--- src/rtl/apb_req_arbiter.sv ---
// Two-requester round-robin arbiter/sequencer in front of the apb_top bridge.
// Define ARB_TIMEOUT_EN to abort transfers that see no pready for TIMEOUT_CYCLES.
module apb_req_arbiter #(
    parameter int unsigned TIMEOUT_CYCLES = 16
) (
    input  logic        pclk,
    input  logic        preset,
    input  logic        req0,
    input  logic        req1,
    input  logic        wr0,
    input  logic        wr1,
    input  logic [31:0] addr0,
    input  logic [31:0] addr1,
    input  logic [31:0] wdata0,
    input  logic [31:0] wdata1,
    output logic        done0,
    output logic        done1,
    output logic [31:0] rdata,
    output logic        err,
    output logic        busy,
    output logic        ptransfer,
    output logic        swrite,
    output logic [31:0] SADDR,
    output logic [31:0] SWDATA,
    input  logic        pready,
    input  logic [31:0] f_data
);

    localparam logic [1:0] IDLE = 2'd0;
    localparam logic [1:0] XFER = 2'd1;
    localparam logic [1:0] GAP  = 2'd2;

    logic [1:0] r_state;
    logic [1:0] w_next;
    logic       r_last;
    logic       r_owner;
    logic       w_any;
    logic       w_winner;
    logic       w_grant;
    logic       w_finish;
    logic       w_timeout;

    // Contention goes to whoever was not served last; a lone request always wins.
    assign w_any    = req0 | req1;
    assign w_winner = (req0 & req1) ? ~r_last : req1;
    assign w_grant  = (r_state == IDLE) && w_any;
    assign w_finish = (r_state == XFER) && (pready || w_timeout);

`ifdef ARB_TIMEOUT_EN
    localparam int unsigned CNT_W = $clog2(TIMEOUT_CYCLES + 1);

    logic [CNT_W-1:0] r_cnt;
    logic             r_err;

    // Counter is about to reach TIMEOUT_CYCLES; a simultaneous pready takes priority.
    assign w_timeout = (r_state == XFER) && !pready
                       && (r_cnt == CNT_W'(TIMEOUT_CYCLES - 1));
    assign err       = r_err;

    always_ff @(posedge pclk) begin
        if (!preset) begin
            r_cnt <= '0;
            r_err <= 1'b0;
        end else begin
            if (r_state != XFER) begin
                r_cnt <= '0;
            end else if (!pready) begin
                r_cnt <= r_cnt + CNT_W'(1);
            end
            if (w_finish) begin
                r_err <= w_timeout;
            end
        end
    end
`else
    logic w_unused_cfg;

    assign w_unused_cfg = ^32'(TIMEOUT_CYCLES);
    assign w_timeout    = 1'b0;
    assign err          = 1'b0;
`endif

    always_ff @(posedge pclk) begin
        if (!preset) begin
            r_state <= IDLE;
        end else begin
            r_state <= w_next;
        end
    end

    always_comb begin
        w_next = r_state;
        case (r_state)
            IDLE:    if (w_any) w_next = XFER;
            XFER:    if (pready || w_timeout) w_next = GAP;
            GAP:     w_next = IDLE;
            default: w_next = IDLE;
        endcase
    end

    // Bus fields are loaded once at grant and frozen until the next grant.
    always_ff @(posedge pclk) begin
        if (!preset) begin
            ptransfer <= 1'b0;
            swrite    <= 1'b0;
            SADDR     <= '0;
            SWDATA    <= '0;
            rdata     <= '0;
            done0     <= 1'b0;
            done1     <= 1'b0;
            busy      <= 1'b0;
            r_last    <= 1'b1;
            r_owner   <= 1'b0;
        end else begin
            done0 <= 1'b0;
            done1 <= 1'b0;
            busy  <= (w_next != IDLE);
            if (w_grant) begin
                ptransfer <= 1'b1;
                swrite    <= w_winner ? wr1    : wr0;
                SADDR     <= w_winner ? addr1  : addr0;
                SWDATA    <= w_winner ? wdata1 : wdata0;
                r_owner   <= w_winner;
                r_last    <= w_winner;
            end
            if (w_finish) begin
                ptransfer <= 1'b0;
                done0     <= ~r_owner;
                done1     <= r_owner;
                if (w_timeout) begin
                    rdata <= '0;
                end else if (!swrite) begin
                    rdata <= f_data;
                end
            end
        end
    end

endmodule

--- config.mk ---
export PLATFORM = ihp-sg13g2
export DESIGN_NAME = apb_req_arbiter
export DESIGN_NICKNAME = d
export VERILOG_FILES = /design/src/rtl/apb_req_arbiter.sv
export SDC_FILE = /design/constraint.sdc
export NUM_CORES = 1
export LEC_CHECK = 0
export ABC_AREA = 1
export ABC_CLOCK_PERIOD_IN_PS = 850
export CORE_ASPECT_RATIO = 0.5
export CORE_UTILIZATION = 57
export CTS_CLUSTER_SIZE = 8
export DETAILED_ROUTE_END_ITERATION = 6
export DONT_BUFFER_PORTS = 1
export PLACE_DENSITY = 0.76
export SLEW_MARGIN = 20
export SYNTH_ARGS = -nofsm -noshare
export SYNTH_HDL_FRONTEND = slang
export SYNTH_SLANG_ARGS = --single-unit
--- constraint.sdc ---
create_clock -name pclk -period 0.85 [get_ports pclk]
set_input_delay 0.0425 -clock pclk [delete_from_list [all_inputs] [get_ports pclk]]
set_output_delay 0.0425 -clock pclk [all_outputs]
set_load 0.005 [all_outputs]
--- ihp-sg13g2_excerpts/config.mk ---
# From ihp-sg13g2/config.mk (excerpt)
# The design's config.mk overrides what is set with ?=.
export DONT_USE_CELLS += \
sg13g2_lgcp_1 \
sg13g2_sighold \
sg13g2_slgcp_1 \
sg13g2_dfrbp_2
export IO_PLACER_V ?= Metal2
export IO_PLACER_H ?= Metal3
export MIN_ROUTING_LAYER    ?= Metal2
export MAX_ROUTING_LAYER    ?= Metal5
--- ihp-sg13g2_excerpts/tech.lef ---
# From ihp-sg13g2/lef/sg13g2_tech.lef (excerpt)
LAYER Metal1
  TYPE ROUTING ;
  DIRECTION HORIZONTAL ;
  PITCH 0.42 ;
  WIDTH 0.16 ;
END Metal1
LAYER Metal2
  TYPE ROUTING ;
  DIRECTION VERTICAL ;
  PITCH 0.48 ;
  WIDTH 0.20 ;
END Metal2
LAYER Metal3
  TYPE ROUTING ;
  DIRECTION HORIZONTAL ;
  PITCH 0.42 ;
  WIDTH 0.20 ;
END Metal3
LAYER Metal4
  TYPE ROUTING ;
  DIRECTION VERTICAL ;
  PITCH 0.48 ;
  WIDTH 0.20 ;
END Metal4
LAYER Metal5
  TYPE ROUTING ;
  DIRECTION HORIZONTAL ;
  PITCH 0.42 ;
  WIDTH 0.20 ;
END Metal5
# From ihp-sg13g2/lef/sg13g2_stdcell.lef (excerpt)
SITE CoreSite
  CLASS CORE ;
  SIZE 0.48 BY 3.78 ;
END CoreSite
--- ihp-sg13g2_excerpts/setRC.tcl ---
# From ihp-sg13g2/setRC.tcl (excerpt)
# Resistance in kohm and capacitance in pF, per um of wire. Final timing uses extracted values instead.
set_layer_rc -layer Metal2 -resistance 2.53519E-03 -capacitance 1.69121E-04
set_layer_rc -layer Metal3 -resistance 1.54329E-03 -capacitance 1.82832E-04
set_layer_rc -layer Metal4 -resistance 6.31424E-04 -capacitance 1.66454E-04
set_layer_rc -layer Metal5 -resistance 6.84051E-04 -capacitance 8.57431E-05
set_wire_rc -signal -resistance 2.07259E-03 -capacitance 1.73072E-04
set_wire_rc -clock -resistance 2.48603E-03 -capacitance 1.44812E-04
--- ihp-sg13g2_excerpts/cells.lib ---
/* Parts of the Liberty data used for synthesis and timing (excerpt, values as in the source).
   Cells: for some kinds of gate, the type with the most total area after synthesis of the first
   run. Some cells of the worst setup path after layout of the first run are included. Some of that
   path's arcs have their delay table, with only the index points near the path's slews and loads.
   Other cells, attributes and tables are omitted. */
/* ihp-sg13g2/lib/sg13g2_stdcell_typ_1p20V_25C.lib */
library (sg13g2_stdcell_typ_1p20V_25C) {
  delay_model : table_lookup;
  capacitive_load_unit (1,pf);
  leakage_power_unit : "1pW";
  time_unit : "1ns";
  voltage_unit : "1V";
  nom_temperature : 25;
  nom_voltage : 1.2;
  operating_conditions (sg13g2_stdcell_typ_1p20V_25C) {
    process : 1;
    temperature : 25;
    voltage : 1.2;
  }
  lu_table_template (TIMING_DELAY_7x7ds1) {
    variable_1 : input_net_transition;
    variable_2 : total_output_net_capacitance;
  }
  cell (sg13g2_buf_16) {
    area : 45.36;
    pin (X) {
      direction : "output";
      function : "A";
      max_capacitance : 4.8;
      timing () {
        related_pin : "A";
        timing_sense : positive_unate;
        timing_type : combinational;
        cell_rise (TIMING_DELAY_7x7ds1) {
          index_1 ("0.0186, 0.0966, 0.174");
          index_2 ("0.001, 0.3744, 0.624");
          values ( \
            "0.0559696, 0.129942, 0.174003", \
            "0.09361, 0.168776, 0.212744", \
            "0.118026, 0.195208, 0.238981" \
          );
        }
      }
    }
    pin (A) {
      direction : "input";
      capacitance : 0.0170499;
      rise_capacitance : 0.0173358;
      fall_capacitance : 0.016764;
    }
  }
  cell (sg13g2_buf_8) {
    area : 23.5872;
    pin (X) {
      direction : "output";
      function : "A";
      max_capacitance : 2.4;
      timing () {
        related_pin : "A";
        timing_sense : positive_unate;
        timing_type : combinational;
        cell_rise (TIMING_DELAY_7x7ds1) {
          index_1 ("0.0186, 0.0966");
          index_2 ("0.001, 0.1872");
          values ( \
            "0.0558704, 0.128711", \
            "0.0936785, 0.167695" \
          );
        }
      }
    }
    pin (A) {
      direction : "input";
      capacitance : 0.00856578;
      rise_capacitance : 0.00870885;
      fall_capacitance : 0.00842272;
    }
  }
  cell (sg13g2_dfrbpq_1) {
    area : 48.9888;
    cell_leakage_power : 510.516;
    pin (Q) {
      direction : "output";
      function : "IQ";
      max_capacitance : 0.3;
    }
    pin (CLK) {
      direction : "input";
      capacitance : 0.00276968;
      rise_capacitance : 0.00296935;
      fall_capacitance : 0.00253673;
    }
    pin (D) {
      direction : "input";
      capacitance : 0.00141962;
      rise_capacitance : 0.00140953;
      fall_capacitance : 0.00142972;
    }
    pin (RESET_B) {
      direction : "input";
      capacitance : 0.00508666;
      rise_capacitance : 0.00509659;
      fall_capacitance : 0.00507838;
    }
    ff (IQ,IQN) {
      clear : "RESET_B'";
      clocked_on : "CLK";
      next_state : "D";
    }
  }
  cell (sg13g2_dfrbpq_2) {
    area : 50.8032;
    pin (Q) {
      direction : "output";
      function : "IQ";
      max_capacitance : 0.6;
      timing () {
        related_pin : "CLK";
        timing_sense : non_unate;
        timing_type : rising_edge;
        cell_rise (TIMING_DELAY_7x7ds1) {
          index_1 ("0.0186, 0.0966");
          index_2 ("0.001, 0.0468");
          values ( \
            "0.167479, 0.239245", \
            "0.205028, 0.276785" \
          );
        }
      }
    }
    pin (CLK) {
      direction : "input";
      capacitance : 0.00277906;
      rise_capacitance : 0.00297907;
      fall_capacitance : 0.00254571;
    }
    pin (D) {
      direction : "input";
      capacitance : 0.00142328;
      rise_capacitance : 0.00141333;
      fall_capacitance : 0.00143324;
    }
    pin (RESET_B) {
      direction : "input";
      capacitance : 0.00513072;
      rise_capacitance : 0.00514108;
      fall_capacitance : 0.00512209;
    }
    ff (IQ,IQN) {
      clear : "RESET_B'";
      clocked_on : "CLK";
      next_state : "D";
    }
  }
  cell (sg13g2_inv_4) {
    area : 10.8864;
    pin (Y) {
      direction : "output";
      function : "!(A)";
      max_capacitance : 1.2;
      timing () {
        related_pin : "A";
        timing_sense : negative_unate;
        timing_type : combinational;
        cell_fall (TIMING_DELAY_7x7ds1) {
          index_1 ("0.0186, 0.0966, 0.174");
          index_2 ("0.001, 0.0936, 0.156");
          values ( \
            "0.0162646, 0.0721143, 0.106943", \
            "0.0319803, 0.117677, 0.155566", \
            "0.0399339, 0.151627, 0.196367" \
          );
        }
      }
    }
    pin (A) {
      direction : "input";
      capacitance : 0.0112211;
      rise_capacitance : 0.0114223;
      fall_capacitance : 0.0110198;
    }
  }
  cell (sg13g2_nand2_1) {
    area : 7.2576;
    cell_leakage_power : 81.2456;
    pin (Y) {
      direction : "output";
      function : "!(A*B)";
      max_capacitance : 0.3;
    }
    pin (A) {
      direction : "input";
      capacitance : 0.00288593;
      rise_capacitance : 0.00292764;
      fall_capacitance : 0.00284422;
    }
    pin (B) {
      direction : "input";
      capacitance : 0.00297812;
      rise_capacitance : 0.00309603;
      fall_capacitance : 0.0028602;
    }
  }
  cell (sg13g2_nand2_2) {
    area : 10.8864;
    pin (Y) {
      direction : "output";
      function : "!(A*B)";
      max_capacitance : 0.6;
      timing () {
        related_pin : "A";
        timing_sense : negative_unate;
        timing_type : combinational;
        cell_fall (TIMING_DELAY_7x7ds1) {
          index_1 ("0.0186, 0.0966, 0.174");
          index_2 ("0.001, 0.0468");
          values ( \
            "0.027759, 0.128487", \
            "0.0486642, 0.169885", \
            "0.0604594, 0.205843" \
          );
        }
      }
    }
    pin (A) {
      direction : "input";
      capacitance : 0.00559162;
      rise_capacitance : 0.00568422;
      fall_capacitance : 0.00549903;
    }
    pin (B) {
      direction : "input";
      capacitance : 0.00571313;
      rise_capacitance : 0.00595231;
      fall_capacitance : 0.00547395;
    }
  }
  cell (sg13g2_nor2_2) {
    area : 10.8864;
    cell_leakage_power : 165.861;
    pin (Y) {
      direction : "output";
      function : "!(A+B)";
      max_capacitance : 0.3;
      timing () {
        related_pin : "B";
        timing_sense : negative_unate;
        timing_type : combinational;
        cell_fall (TIMING_DELAY_7x7ds1) {
          index_1 ("0.0186, 0.0966, 0.174");
          index_2 ("0.001, 0.0234");
          values ( \
            "0.0197571, 0.0476104", \
            "0.0386333, 0.0870498", \
            "0.0485818, 0.112864" \
          );
        }
      }
    }
    pin (A) {
      direction : "input";
      capacitance : 0.00580332;
      rise_capacitance : 0.0057576;
      fall_capacitance : 0.00584904;
    }
    pin (B) {
      direction : "input";
      capacitance : 0.00560432;
      rise_capacitance : 0.00575112;
      fall_capacitance : 0.00545751;
    }
  }
}
# Word-level counts from Yosys, hierarchy flattened
# Cells that the tools add are included.
[word_totals]
regBits = 105
input_bits = 167
[classes]
n_eq_ne = 1
mux = 7
bitwise = 6
n_reduce_logical = 7
[op_table]
columns = ["cell", "n"]
rows = [
  ["32-bit two-way mux", 2],
  ["2-bit two-way mux", 2],
  ["1-bit inverter", 4],
  ["2-bit one-hot mux with 2 select lines", 1],
  ["2-bit AND reduction", 2],
  ["2-bit by 1-bit == test with 1-bit output, second input constant", 1],
  ["1-bit logical AND", 2],
  ["2-bit zero test", 1],
  ["1-bit two-way mux", 2],
  ["2-bit nonzero test", 1],
  ["2-bit OR reduction", 1],
  ["1-bit AND", 1],
  ["1-bit OR", 1],
]

# Longest topological paths before layout
# Gate-level depths: netlist of the first run.
[depth]
depth_word = 4
mapped_depth = 9

# Worst setup path after synthesis of the first run
# OpenSTA, ideal clock, no wires.
[synth_timing]
kind = "reg-to-reg"
startpoint = "register r_state[0]"
endpoint = "register rdata[13]"
setup_time_ns = 0.119
arrival_time_ns = 0.754
setup_slack_ns = -0.024
stages_incl_launch_ff = 9
path_buffers = 2
period_less_slack_ns = 0.874
cell_sequence = "dfrbpq_1 > inv_4 > nor2_2 > buf_8 > nand2_2 > nor2_2 > buf_8 > nor2_2 > nor2_2"
[synth_between]
elab_chain_cells = 3
[synth_lines]
columns = ["item", "line", "source"]
rows = [
  ["start: declaration", "33", "logic [1:0] r_state;"],
  ["start signal: assignment", "87", "r_state <= w_next;"],
  ["2-bit by 1-bit == test with 1-bit output", "47", "assign w_finish = (r_state == XFER) && (pready || w_timeout);"],
  ["1-bit logical AND", "47", ""],
  ["2-bit AND reduction (no source line)", "n/a", ""],
  ["end signal: assignment", "133", "rdata <= f_data;"],
  ["end: declaration", "18", "output logic [31:0] rdata,"],
]
# No other way between the ends.
# A chain may end at the register's enable or synchronous reset.

# Worst setup path after layout of the first run
[layout_timing]
startpoint = "register r_state[0]"
endpoint = "register rdata[1]"
# Same word-level chain as after synthesis.

# Use of the excerpt's cells after synthesis of the first run
[synth_cells_by_type]
columns = ["lib_cell", "n", "area_um2"]
rows = [
  ["dfrbpq_1", 105, 5143.8],
  ["nand2_1", 165, 1197.5],
  ["nor2_2", 62, 675.0],
  ["buf_8", 13, 306.6],
  ["nand2_2", 3, 32.7],
  ["inv_4", 1, 10.9],
  ["other types (15)", 398, 3371.2],
  ["all cells", 747, 10737.6],
]

# Worst setup path after layout of the first run, arc by arc
# Loads are pin plus wire capacitance. Wire resistance can move a delay away from a plain table lookup.
[layout_path_start]
kind = "reg-to-reg"
launch_clk_at_ns = 0.2903
[layout_path_arcs]
columns = ["lib_cell", "arc", "edges", "input_wire_delay_ns", "input_transition_ns", "fanout", "output_load_pF", "arc_delay_ns"]
rows = [
  ["dfrbpq_2", "CLK->Q", "rise->rise", 0.0000, 0.0292, 1, 0.0116, 0.1892],
  ["inv_4", "A->Y", "rise->fall", 0.0000, 0.0376, 2, 0.0099, 0.0261],
  ["buf_1", "A->X", "fall->fall", 0.0001, 0.0167, 1, 0.0060, 0.0643],
  ["nor2_2", "B->Y", "fall->rise", 0.0000, 0.0279, 3, 0.0247, 0.1071],
  ["nand2_2", "A->Y", "rise->fall", 0.0004, 0.1161, 2, 0.0096, 0.0754],
  ["nor2_2", "B->Y", "fall->rise", 0.0001, 0.0550, 2, 0.0144, 0.0851],
  ["buf_8", "A->X", "rise->rise", 0.0002, 0.0792, 7, 0.0790, 0.1152],
  ["buf_16", "A->X", "rise->rise", 0.0019, 0.0528, 8, 0.0601, 0.0839],
  ["nor2_2", "B->Y", "rise->fall", 0.0008, 0.0294, 1, 0.0072, 0.0309],
  ["nor2_2", "A->Y", "fall->rise", 0.0001, 0.0323, 1, 0.0073, 0.0627],
]
[layout_capture]
arrival_time_ns = 1.1338
required_time_ns = 1.0237
setup_slack_ns = -0.1101

==> tab_implementation.tex, run 1 <==
\begin{tabular}{lr}
\hline
Metric & Value \\
\hline
\multicolumn{2}{l}{\textbf{Clocking}} \\
Clock transition at the registers of the reported paths & approximately 0.03 ns \\
Number of levels in the clock H-tree & 4 \\
Clock Root Buffer & buf\_8 \\
Clock Sinks & 105 \\
TritonCTS clock tree & done \\
Clock latency reported for the late side of the worst-skew pair & 0.30 ns \\
Number of buffers added by the clock tree synthesis step & 17 \\
Clock tree buffer depth & 2 \\
\multicolumn{2}{l}{\textbf{Setup path}} \\
Critical Path Fanout Max & 8 \\
Required time worst endpoint & 1.02 ns \\
Reg-to-reg endpoint & rdata[1]\$\_SDFFE\_PN0P\_ \\
Sort of element at the end of the critical path & flop \\
Reg-to-Reg Start & r\_state[0]\$\_SDFF\_PN0\_ \\
Reg-to-reg setup timing slack & -0.11 ns \\
Worst Reg-to-Reg Cells & 9 \\
Arrival time worst endpoint & 1.13 ns \\
Critical path launch point type & flop \\
Worst Path Class, Setup & flop to flop \\
\multicolumn{2}{l}{\textbf{STA}} \\
Final worst path period need & 0.960 ns \\
Slew @ Worst Pin & around 0.17 ns \\
Sum of negative setup slack & -5.95 ns \\
Tightest hold margin & -0.147 ns \\
Setup repair after global routing missed its margin & true \\
Final setup violation count & 100 \\
Slew headroom & between 90 and 100\% \\
Achievable Freq & 1040 MHz \\
Number of max-fanout violations in the final report & 1 \\
Final Cycle Share & 113\% \\
Endpoints failing hold & 102 \\
Final Max Tran Viols & 0 \\
Final worst-path setup slack & -0.110 ns \\
Worst Skew & 0.00558 ns \\
\multicolumn{2}{l}{\textbf{Synth}} \\
Register bit count reported by yosys & roughly 110 \\
Per-instance average area after synthesis & roughly 14 um\^{}2 \\
Instance count of the mapped netlist & 747 \\
Post-synthesis cell area & 10700 um\^{}2 \\
Synth cell types & 21 \\
Number of warning messages in the yosys log & 1 \\
Post-synthesis sequential area ratio & around 48\% \\
\multicolumn{2}{l}{\textbf{GRT}} \\
Global route overflow & 0 \\
Number of antenna violations at the first check in global routing & 0 \\
Global router's overall resource usage & between 10\% and 20\% \\
Maximum number of pins on one net before global-route repair & 101 \\
Via count of the first global-routing pass & 5045 \\
Global-route wire length before repair & 35900 um \\
\multicolumn{2}{l}{\textbf{Placed design}} \\
Number of placed instances, taps included & 868 \\
Placed wire-length estimate & 19200 um \\
Placement-stage cell area & 11900 um\^{}2 \\
Number of buffer cells added on primary ports & 0 \\
Global placer's final weighted congestion & 0.584 \\
\multicolumn{2}{l}{\textbf{Power and ir drop}} \\
Total power per unit cell area & 1000 nW/um\^{}2 \\
Peak supply drop & 51.3 mV \\
LEAKAGE & approximately 380 nW \\
\multicolumn{2}{l}{\textbf{Route}} \\
Drt drc & 0 \\
Antenna viol nets, final & 0 \\
Vias after detailed routing & 5173 \\
DR pass1 iterations & 5 \\
Wire per inst & 27.6 um \\
Final Routed Wirelength & between 20000 and 30000 um \\
Detail-routed via count per cell & 5.62 \\
Number of design-rule violations left by the first detailed-router iteration & 309 \\
\multicolumn{2}{l}{\textbf{Hold path}} \\
End of the worst hold path & rdata[19]\$\_SDFFE\_PN0P\_ \\
Hold Path Stages & 2 \\
Launch point of the worst hold path & preset \\
Tightest Hold Check Type & input port to flop \\
\multicolumn{2}{l}{\textbf{Die}} \\
Die Span Y & 132 um \\
Width of the die & between 200 and 250 um \\
Die Outline Area & 30300 um\^{}2 \\
Tap cell count & 0 \\
Number of top-level pins & 269 \\
Area inside the core boundary & 18300 um\^{}2 \\
Effective utilization at floorplan & around 59\% \\
Site row count & 25 \\
\multicolumn{2}{l}{\textbf{Status}} \\
Violations in the final reports & negative hold slack, max-fanout violations, negative setup slack \\
Status & complete, but fails checks \\
\multicolumn{2}{l}{\textbf{Layout}} \\
Fin util & 77.6\% \\
Final non-filler cell total & 920 \\
Final instance area & 14200 um\^{}2 \\
Top library cells by usage in the layout, fill and taps aside & nand2\_1, tiehi, dfrbpq\_1, nor2\_2 \\
Fraction of layout cells with a size suffix above 1 & 25.3\% \\
Diode insertion count for antenna repair & 0 \\
Leading cell type in the layout, fill and taps excluded & nand2\_1 \\
Net count, final & approximately 1100 \\
Layout-stage area growth over the synthesis result & 32.1\% \\
\multicolumn{2}{l}{\textbf{Run}} \\
Number of max-cap violations & 0 \\
\hline
\end{tabular}
report_power, final:
group	internal, mW	switching [mW]
clock network	2.95	1.49
logic	1.27	0.981
registers	7.29	0.283
how the worst max path moves through the flow:
stage,slack [ns],start,depth (start not counted),end
after detailed placement,-0.14,r_state[1]$_SDFF_PN0_,8,SWDATA[31]$_SDFFE_PN0P_
after global placement,-0.1,r_state[0]$_SDFF_PN0_,8,rdata[13]$_SDFFE_PN0P_
final,-0.11,r_state[0]$_SDFF_PN0_,9,rdata[1]$_SDFFE_PN0P_
after floorplan,-0.02,r_state[0]$_SDFF_PN0_,8,rdata[13]$_SDFFE_PN0P_
after global routing,-0.16,r_state[0]$_SDFF_PN0_,9,rdata[5]$_SDFFE_PN0P_
after CTS,-0.1,r_state[1]$_SDFF_PN0_,9,SWDATA[13]$_SDFFE_PN0P_
final cells by class:
cell class / instances / area (um^2)
sequential: 105 / 5150
multi-input combinational: 539 / 4900
fill: 762 / 4090
timing repair buffer: 100 / 2310
clock buffer: 25 / 807
tie: 106 / 769
inverter: 38 / 216
clock inverter: 7 / 38.1
kinds of logic (layout without fill, tap and decap cells):
family,after synthesis,in the layout,share of synthesized area [%]
simple gates,470,470,37.3
flops,105,105,47.9
buf+inv,101,170,8.79
compound gates,69,69,5.83
other cells,2,106,0.135
metrics by stage:
step	power (mW)	setup WS [ns]
2_1_floorplan	8.68	-0.0222
3_3_place_gp	9.12	-0.0954
3_5_place_dp	9.18	-0.143
4_1_cts	13.7	-0.0962
5_1_grt	14.7	-0.163
6_report	14.3	-0.110
layer usage:
metal / up-vias / GRT usage (%) / routed length [um]
Metal2: 2336 / 26.7 / 14300
Metal1: 2686 / - / -
Metal3: 151 / 15.6 / 10200
Metal4: 0 / 0.145 / 948
Metal5: - / 0 / 0
sequential cells by signal, summed over array words and instances, names as in the netlist:
register,cells
SADDR,32
SWDATA,32
busy,1
done0,1
done1,1
ptransfer,1
r_last,1
r_owner,1
r_state,2
rdata,32
swrite,1
Yosys cell counts, drive strengths merged:
cell	count	area share (%)
nand4	32	3.2
nand3	66	5.6
buf	63	6.8
o21ai	66	5.6
tielo	1	0.068
a21oi	3	0.25
tiehi	1	0.068
nor2	134	11
nand2	168	11
inv	38	2.0
dfrbpq	105	48
nor2b	66	5.6
nor3	1	0.084
nand2b	2	0.17
and2	1	0.084
critical path: stages (launching register included):
cell	delay (ns)
dfrbpq_2	0.19
inv_4	0.03
buf_1	0.06
nor2_2	0.11
nand2_2	0.08
nor2_2	0.09
buf_8	0.12
buf_16	0.08
nor2_2	0.03
nor2_2	0.06
timing repair:
item | 4_1_cts | 5_1_grt
endpoints found under the hold margin | 104 | 102
setup endpoints to repair | 99 | 105
pin swaps | 9 | 66
setup buffers | 9 | 11
hold buffers | 1 | 3
cloned | 0 | 0
gates resized for setup | 21 | 146
No activity file was read; power rests on OpenSTA's default activity.
==> run 2: changes to the inputs <==
Settings changed: REMOVE_ABC_BUFFERS from default to 1.
==> tab_implementation.tex, run 2 (synthesis gave the netlist of run 1 again) <==
\begin{tabular}{lr}
\hline
Metric & Value \\
\hline
\multicolumn{2}{l}{\textbf{Clocking}} \\
TritonCTS clock tree & done \\
Clock transition at the registers of the reported paths & 0.03 ns (about the same) \\
Number of buffers added by the clock tree synthesis step & 17 (unchanged) \\
Clock latency reported for the late side of the worst-skew pair & 0.30 ns (about the same) \\
Clock Root Buffer & buf\_8 \\
Number of levels in the clock H-tree & 4 (unchanged) \\
Clock Sinks & 105 (unchanged) \\
Clock tree buffer depth & 2 (unchanged) \\
\multicolumn{2}{l}{\textbf{Power and ir drop}} \\
Final Power & 15.2 mW (+6.4\%) \\
LEAKAGE & 322 nW (-16\%) \\
Peak supply drop & 17.7 mV (-66\%) \\
Total power per unit cell area & 909 nW/um\^{}2 (-9.5\%) \\
\multicolumn{2}{l}{\textbf{STA}} \\
Worst Skew & 0.00587 ns (+0.000297 ns) \\
Number of max-fanout violations in the final report & 3 (+2) \\
Final worst path period need & 1.08 ns (+0.121 ns) \\
Slew @ Worst Pin & 0.364 ns (+0.195 ns) \\
Final Max Tran Viols & 0 (unchanged) \\
Sum of negative setup slack & -13.44 ns (-7.50 ns) \\
Slew headroom & 85.5\% (-7.8 points) \\
Endpoints failing hold & 101 (-0.98\%) \\
Tightest hold margin & -0.143 ns (+0.00316 ns) \\
Final Cycle Share & 127\% (+14 points) \\
Setup repair after global routing missed its margin & true \\
Achievable Freq & 925 MHz (-11\%) \\
Final worst-path setup slack & -0.231 ns (-0.121 ns) \\
Final setup violation count & 104 (+4.0\%) \\
\multicolumn{2}{l}{\textbf{Route}} \\
Detail-routed via count per cell & 6.69 (+19\%) \\
Number of design-rule violations left by the first detailed-router iteration & 1090 (+250\%) \\
Final Routed Wirelength & 39800 um (+57\%) \\
Drt drc & 0 (unchanged) \\
DR pass1 iterations & 5 (unchanged) \\
Vias after detailed routing & 6978 (+35\%) \\
Antenna viol nets, final & 0 (unchanged) \\
Wire per inst & 38.2 um (+38\%) \\
\multicolumn{2}{l}{\textbf{Die}} \\
Area inside the core boundary & 18300 um\^{}2 (unchanged) \\
Die Span Y & 132 um (unchanged) \\
Site row count & 25 (unchanged) \\
Die Outline Area & 30300 um\^{}2 (unchanged) \\
Effective utilization at floorplan & 58.7\% (unchanged) \\
Width of the die & 229 um (unchanged) \\
Number of top-level pins & 269 (unchanged) \\
Tap cell count & 0 (unchanged) \\
\multicolumn{2}{l}{\textbf{Hold path}} \\
Tightest Hold Check Type & input port to flop \\
\multicolumn{2}{l}{\textbf{Setup path}} \\
Worst Path Class, Setup & flop to flop \\
Cell-by-cell trace of the critical path & inv\_2 > nand2\_2 > nor2\_2 > buf\_8 > buf\_16 > buf\_16 > nand2\_2 > nor2b\_1 > nor2\_1 \\
Worst stage delay on the critical path & 0.19 ns (about the same) \\
Slowest library cell on the worst path & dfrbpq\_2 \\
Critical Path Fanout Max & 8 (unchanged) \\
Worst path buffer plus inverter count & 4 (unchanged) \\
Sort of element at the end of the critical path & flop \\
Critical path launch point type & flop \\
Crit-path leading delay family & simple AND/OR/NAND/NOR gates \\
Required time worst endpoint & 1.03 ns (about the same) \\
Arrival time worst endpoint & 1.26 ns (+0.13 ns) \\
\multicolumn{2}{l}{\textbf{Layout}} \\
Final instance area & 16700 um\^{}2 (+18\%) \\
Net count, final & 1205 (+12\%) \\
Registers with the most flip-flops & SADDR: 32 flops, SWDATA: 32 flops, rdata: 32 flops \\
Layout-stage area growth over the synthesis result & 55.4\% \\
Top library cells by usage in the layout, fill and taps aside & dlygate4sd3\_1, tiehi, nand2\_2, dfrbpq\_1, nor2\_2 \\
Diode insertion count for antenna repair & 0 (unchanged) \\
Fin util & 91.3\% (+14 points) \\
Leading cell type in the layout, fill and taps excluded & dlygate4sd3\_1 \\
Fraction of layout cells with a size suffix above 1 & 30.0\% (+4.7 points) \\
Final non-filler cell total & 1043 (+13\%) \\
\multicolumn{2}{l}{\textbf{GRT}} \\
Maximum number of pins on one net before global-route repair & 101 (unchanged) \\
Via count of the first global-routing pass & 5762 (+14\%) \\
Global route overflow & 0 (unchanged) \\
Global-route wire length before repair & 43500 um (+21\%) \\
Number of antenna violations at the first check in global routing & 0 (unchanged) \\
Global router's overall resource usage & 12.6\% (+2.3 points) \\
\multicolumn{2}{l}{\textbf{Status}} \\
Status & complete, but fails checks \\
Violations in the final reports & negative hold slack, max-fanout violations, negative setup slack \\
\multicolumn{2}{l}{\textbf{Placed design}} \\
Setup slack after placement & -0.136 ns (+0.00739 ns) \\
Number of buffer cells added on primary ports & 0 (unchanged) \\
Global placer's final weighted congestion & 0.582 (-0.41\%) \\
Placed wire-length estimate & 19200 um (-0.19\%) \\
Number of placed instances, taps included & 872 (+0.46\%) \\
Placement-stage cell area & 11900 um\^{}2 (+0.14\%) \\
\multicolumn{2}{l}{\textbf{Run}} \\
Number of max-cap violations & 0 (unchanged) \\
\hline
\end{tabular}
==> run 2: cell types whose count changed in the layout (fill, tap and decap cells not counted), moves of 6 or more <==
cell	previous run	this run
buf_16	41	47
nand2_2	62	104
nor2_1	66	55
nor2b_2	7	23
nor2_2	68	79
buf_2	9	15
dlygate4sd3_1	4	129
nor2b_1	59	43
buf_1	32	20
nand2_1	106	64
==> run 2: final cells by class <==
cell class / count / area (um^2)
Multi-Input combinational cell: 539 / 5160
Sequential cell: 105 / 5150
Timing Repair Buffer: 231 / 4610
Fill cell: 407 / 1590
Tie cell: 106 / 769
Clock buffer: 17 / 749
Inverter: 38 / 216
Clock inverter: 7 / 38.1
==> run 2: worst paths after layout <==
check                   startpoint                     end  slack (ns)  cells after the start
min                         preset  rdata[22]$_SDFFE_PN0P_       -0.14                      2
min reg2reg   r_owner$_SDFFE_PN0P_        done0$_SDFF_PN0_        0.27                      1
max reg2reg  r_state[1]$_SDFF_PN0_   SADDR[7]$_SDFFE_PN0P_       -0.23                      9
max          r_state[1]$_SDFF_PN0_   SADDR[7]$_SDFFE_PN0P_       -0.23                      9
==> run 2: where the power goes <==
| part | switching, mW | internal (mW) |
|---|---|---|
| sequential | 0.327 | 7.28 |
| combinational | 1.41 | 1.72 |
| clock | 1.59 | 2.84 |
==> run 2: repair_timing <==
| action | 4_1_cts | 5_1_grt |
|---|---|---|
| setup endpoints to repair | 102 | 104 |
| hold buffers | 104 | 25 |
| setup buffers | 9 | 14 |
| hold endpoints to repair | 103 | 91 |
| pin swaps | 24 | 73 |
| gates resized for setup | 50 | 202 |
==> run 2: worst reg2reg max path, stage by stage (launching register included) <==
cell and delay, ns:
dfrbpq_2 0.19, inv_2 0.04, nand2_2 0.05, nor2_2 0.09, buf_8 0.15, buf_16 0.12
buf_16 0.08, nand2_2 0.05, nor2b_1 0.12, nor2_1 0.08
==> run 2: routing by layer <==
layer,GRT usage (%),part of all wire (%),wire (um)
Metal5,0.0465,0.39,154
Metal4,0.958,15,6090
Metal3,16.5,35,13900
Metal2,35.0,49,19600
==> run 3: changes to the inputs <==
Settings changed: SKIP_LAST_GASP from default to 1.
==> tab_implementation.tex, run 3 (synthesis gave the netlist of run 1 again) <==
\begin{tabular}{lr}
\hline
Metric & Value \\
\hline
\multicolumn{2}{l}{\textbf{STA}} \\
Sum of negative setup slack & -8.74 ns (+4.71 ns) \\
Slew @ Worst Pin & 0.284 ns (-0.0800 ns) \\
Setup repair after global routing missed its margin & true \\
Achievable Freq & 989 MHz (+7.0\%) \\
Final worst path period need & 1.01 ns (-0.0707 ns) \\
Worst Skew & 0.00548 ns (-0.000389 ns) \\
Final Cycle Share & 119\% (-8.3 points) \\
Tightest hold margin & -0.146 ns (-0.00303 ns) \\
Slew headroom & 88.7\% (+3.2 points) \\
Endpoints failing hold & 101 (unchanged) \\
Final setup violation count & 101 (-2.9\%) \\
Final Max Tran Viols & 0 (unchanged) \\
Number of max-fanout violations in the final report & 2 (-1) \\
Final worst-path setup slack & -0.161 ns (+0.0707 ns) \\
\multicolumn{2}{l}{\textbf{Route}} \\
DR pass1 iterations & 7 (+2) \\
Vias after detailed routing & 6551 (-6.1\%) \\
Final Routed Wirelength & 34700 um (-13\%) \\
Wire per inst & 33.7 um (-12\%) \\
Antenna viol nets, final & 0 (unchanged) \\
Routed wire length on Metal3 & 12300 um (-12\%) \\
Detail-routed via count per cell & 6.35 (-5.1\%) \\
Drt drc & 0 (unchanged) \\
Length of routed wiring on Metal2 & 18700 um (-4.8\%) \\
Number of design-rule violations left by the first detailed-router iteration & 704 (-35\%) \\
Metal4 WL & 3720 um (-39\%) \\
\multicolumn{2}{l}{\textbf{Setup path}} \\
Required time worst endpoint & 1.02 ns (about the same) \\
Cell-by-cell trace of the critical path & inv\_2 > nand2\_2 > nor2\_2 > buf\_8 > buf\_8 > buf\_16 > buf\_16 > nand2\_2 > nor2b\_1 > nor2\_1 \\
Worst Path Class, Setup & flop to flop \\
Sort of element at the end of the critical path & flop \\
Worst path buffer plus inverter count & 5 (+1) \\
Worst stage delay on the critical path & 0.19 ns (about the same) \\
Slowest library cell on the worst path & dfrbpq\_2 \\
Critical Path Fanout Max & 8 (unchanged) \\
Critical path launch point type & flop \\
Arrival time worst endpoint & 1.18 ns (-0.08 ns) \\
Crit-path leading delay family & buffers and inverters \\
\multicolumn{2}{l}{\textbf{Clocking}} \\
Clock transition at the registers of the reported paths & 0.03 ns (about the same) \\
TritonCTS clock tree & done \\
Clock latency reported for the late side of the worst-skew pair & 0.29 ns (about the same) \\
Number of buffers added by the clock tree synthesis step & 17 (unchanged) \\
Number of levels in the clock H-tree & 4 (unchanged) \\
Clock Sinks & 105 (unchanged) \\
Clock tree buffer depth & 2 (unchanged) \\
Clock Root Buffer & buf\_8 \\
\multicolumn{2}{l}{\textbf{Layout}} \\
Registers with the most flip-flops & SADDR: 32 flops, SWDATA: 32 flops, rdata: 32 flops \\
Top library cells by usage in the layout, fill and taps aside & dlygate4sd3\_1, tiehi, nand2\_1, dfrbpq\_1, nor2\_2 \\
Diode insertion count for antenna repair & 0 (unchanged) \\
Fraction of layout cells with a size suffix above 1 & 24.9\% (-5.1 points) \\
Fin util & 88.5\% (-2.8 points) \\
Fill cells & 515 (+27\%) \\
Layout-stage area growth over the synthesis result & 50.7\% \\
Multi-input combinational cell area & 4970 um\^{}2 (-3.6\%) \\
Leading cell type in the layout, fill and taps excluded & dlygate4sd3\_1 \\
Net count, final & 1194 (-0.91\%) \\
Register area & 5150 um\^{}2 (unchanged) \\
\multicolumn{2}{l}{\textbf{Power and ir drop}} \\
Register share of total power & 51.3\% (+1.1 points) \\
Combinational Power Share & 19.3\% (-1.3 points) \\
Total power per unit cell area & 916 nW/um\^{}2 (+0.69\%) \\
Internal power & 11.7 mW (-0.88\%) \\
Peak supply drop & 14.3 mV (-19\%) \\
Clock group share of total power & 29.4\% (+0.2 points) \\
Final Power & 14.8 mW (-2.4\%) \\
Switch share & 20.7\% (-1.2 points) \\
Power dissipated by switching net loads & 3.07 mW (-7.8\%) \\
LEAKAGE & 327 nW (+1.5\%) \\
\multicolumn{2}{l}{\textbf{Placed design}} \\
Number of buffer cells added on primary ports & 0 (unchanged) \\
Global placer's final weighted congestion & 0.582 (unchanged) \\
Placed wire-length estimate & 19200 um (unchanged) \\
\multicolumn{2}{l}{\textbf{Die}} \\
Die Outline Area & 30300 um\^{}2 (unchanged) \\
Width of the die & 229 um (unchanged) \\
Die Span Y & 132 um (unchanged) \\
Tap cell count & 0 (unchanged) \\
Site row count & 25 (unchanged) \\
Number of top-level pins & 269 (unchanged) \\
Effective utilization at floorplan & 58.7\% (unchanged) \\
Area inside the core boundary & 18300 um\^{}2 (unchanged) \\
\multicolumn{2}{l}{\textbf{Hold path}} \\
Tightest Hold Check Type & input port to flop \\
\multicolumn{2}{l}{\textbf{GRT}} \\
Maximum number of pins on one net before global-route repair & 101 (unchanged) \\
Global-route wire length before repair & 43400 um (-0.23\%) \\
Number of antenna violations at the first check in global routing & 0 (unchanged) \\
Global route overflow & 0 (unchanged) \\
Global router's overall resource usage & 12.6\% (-0.035 points) \\
Via count of the first global-routing pass & 5754 (-0.14\%) \\
\multicolumn{2}{l}{\textbf{Run}} \\
Number of max-cap violations & 0 (unchanged) \\
\multicolumn{2}{l}{\textbf{Status}} \\
Violations in the final reports & negative hold slack, max-fanout violations, negative setup slack \\
Status & complete, but fails checks \\
\hline
\end{tabular}
## run 3: cell count changes in the layout (fill, tap and decap cells not counted), moves of 7 or more
cell,before,now
nor2b_2,23,15
dlygate4sd3_1,129,115
buf_1,20,27
nand2_2,104,64
nor2b_1,43,51
nand2_1,64,104
## run 3: power by group through the flow
stage                     Clock (mW)  Sequential [mW]  Combinational [mW]
final                           4.35             7.60                2.86
after global routing            4.54             7.63                3.02
after CTS                       4.36             7.59                2.03
after detailed placement           0             7.64                1.55
after global placement             0             7.63                1.50
after floorplan                    0             7.49                1.05
## run 3: what timing repair did
item / in CTS / in global routing
pin swaps: 22 / 72
endpoints found under the hold margin: 103 / 99
hold buffers: 103 / 12
endpoints found under the setup margin: 102 / 104
gates resized for setup: 47 / 144
setup buffers: 9 / 17
## run 3: routing by layer
layer / part of all wire [%] / GRT usage [%] / vias up
Metal1: - / - / 2922
Metal2: 54 / 35.1 / 3109
Metal3: 35 / 16.5 / 507
Metal5: 0.21 / 0.0465 / -
Metal4: 11 / 0.697 / 13
## run 3: worst paths after layout
| check | start | endpoint | slack, ns | cells after the start |
|---|---|---|---|---|
| setup / recovery | r_state[1]$_SDFF_PN0_ | SWDATA[20]$_SDFFE_PN0P_ | -0.16 | 10 |
| hold / removal | preset | rdata[22]$_SDFFE_PN0P_ | -0.15 | 2 |
| setup reg to reg | r_state[1]$_SDFF_PN0_ | SWDATA[20]$_SDFFE_PN0P_ | -0.16 | 10 |
| hold reg to reg | r_owner$_SDFFE_PN0P_ | done0$_SDFF_PN0_ | 0.27 | 1 |
## run 3: through the flow
step	hold slack, ns	cell area, um^2	setup WS [ns]	std cells
floorplan	0.128	10800	-2.63	788
global placement	0.187	11900	-0.114	872
detailed placement	0.183	11900	-0.136	872
CTS	-0.137	14800	-0.102	1007
global route	-0.0960	16200	-0.235	1032
finish	-0.146	16200	-0.161	1032
## run 3: final cells by class
| cell class | count | share of cell area [%] |
|---|---|---|
| sequential | 105 | 31.8 |
| multi-input combinational | 539 | 30.7 |
| timing repair buffer | 220 | 26.4 |
| tie | 106 | 4.76 |
| clock buffer | 17 | 4.63 |
| inverter | 38 | 1.40 |
| clock inverter | 7 | 0.236 |
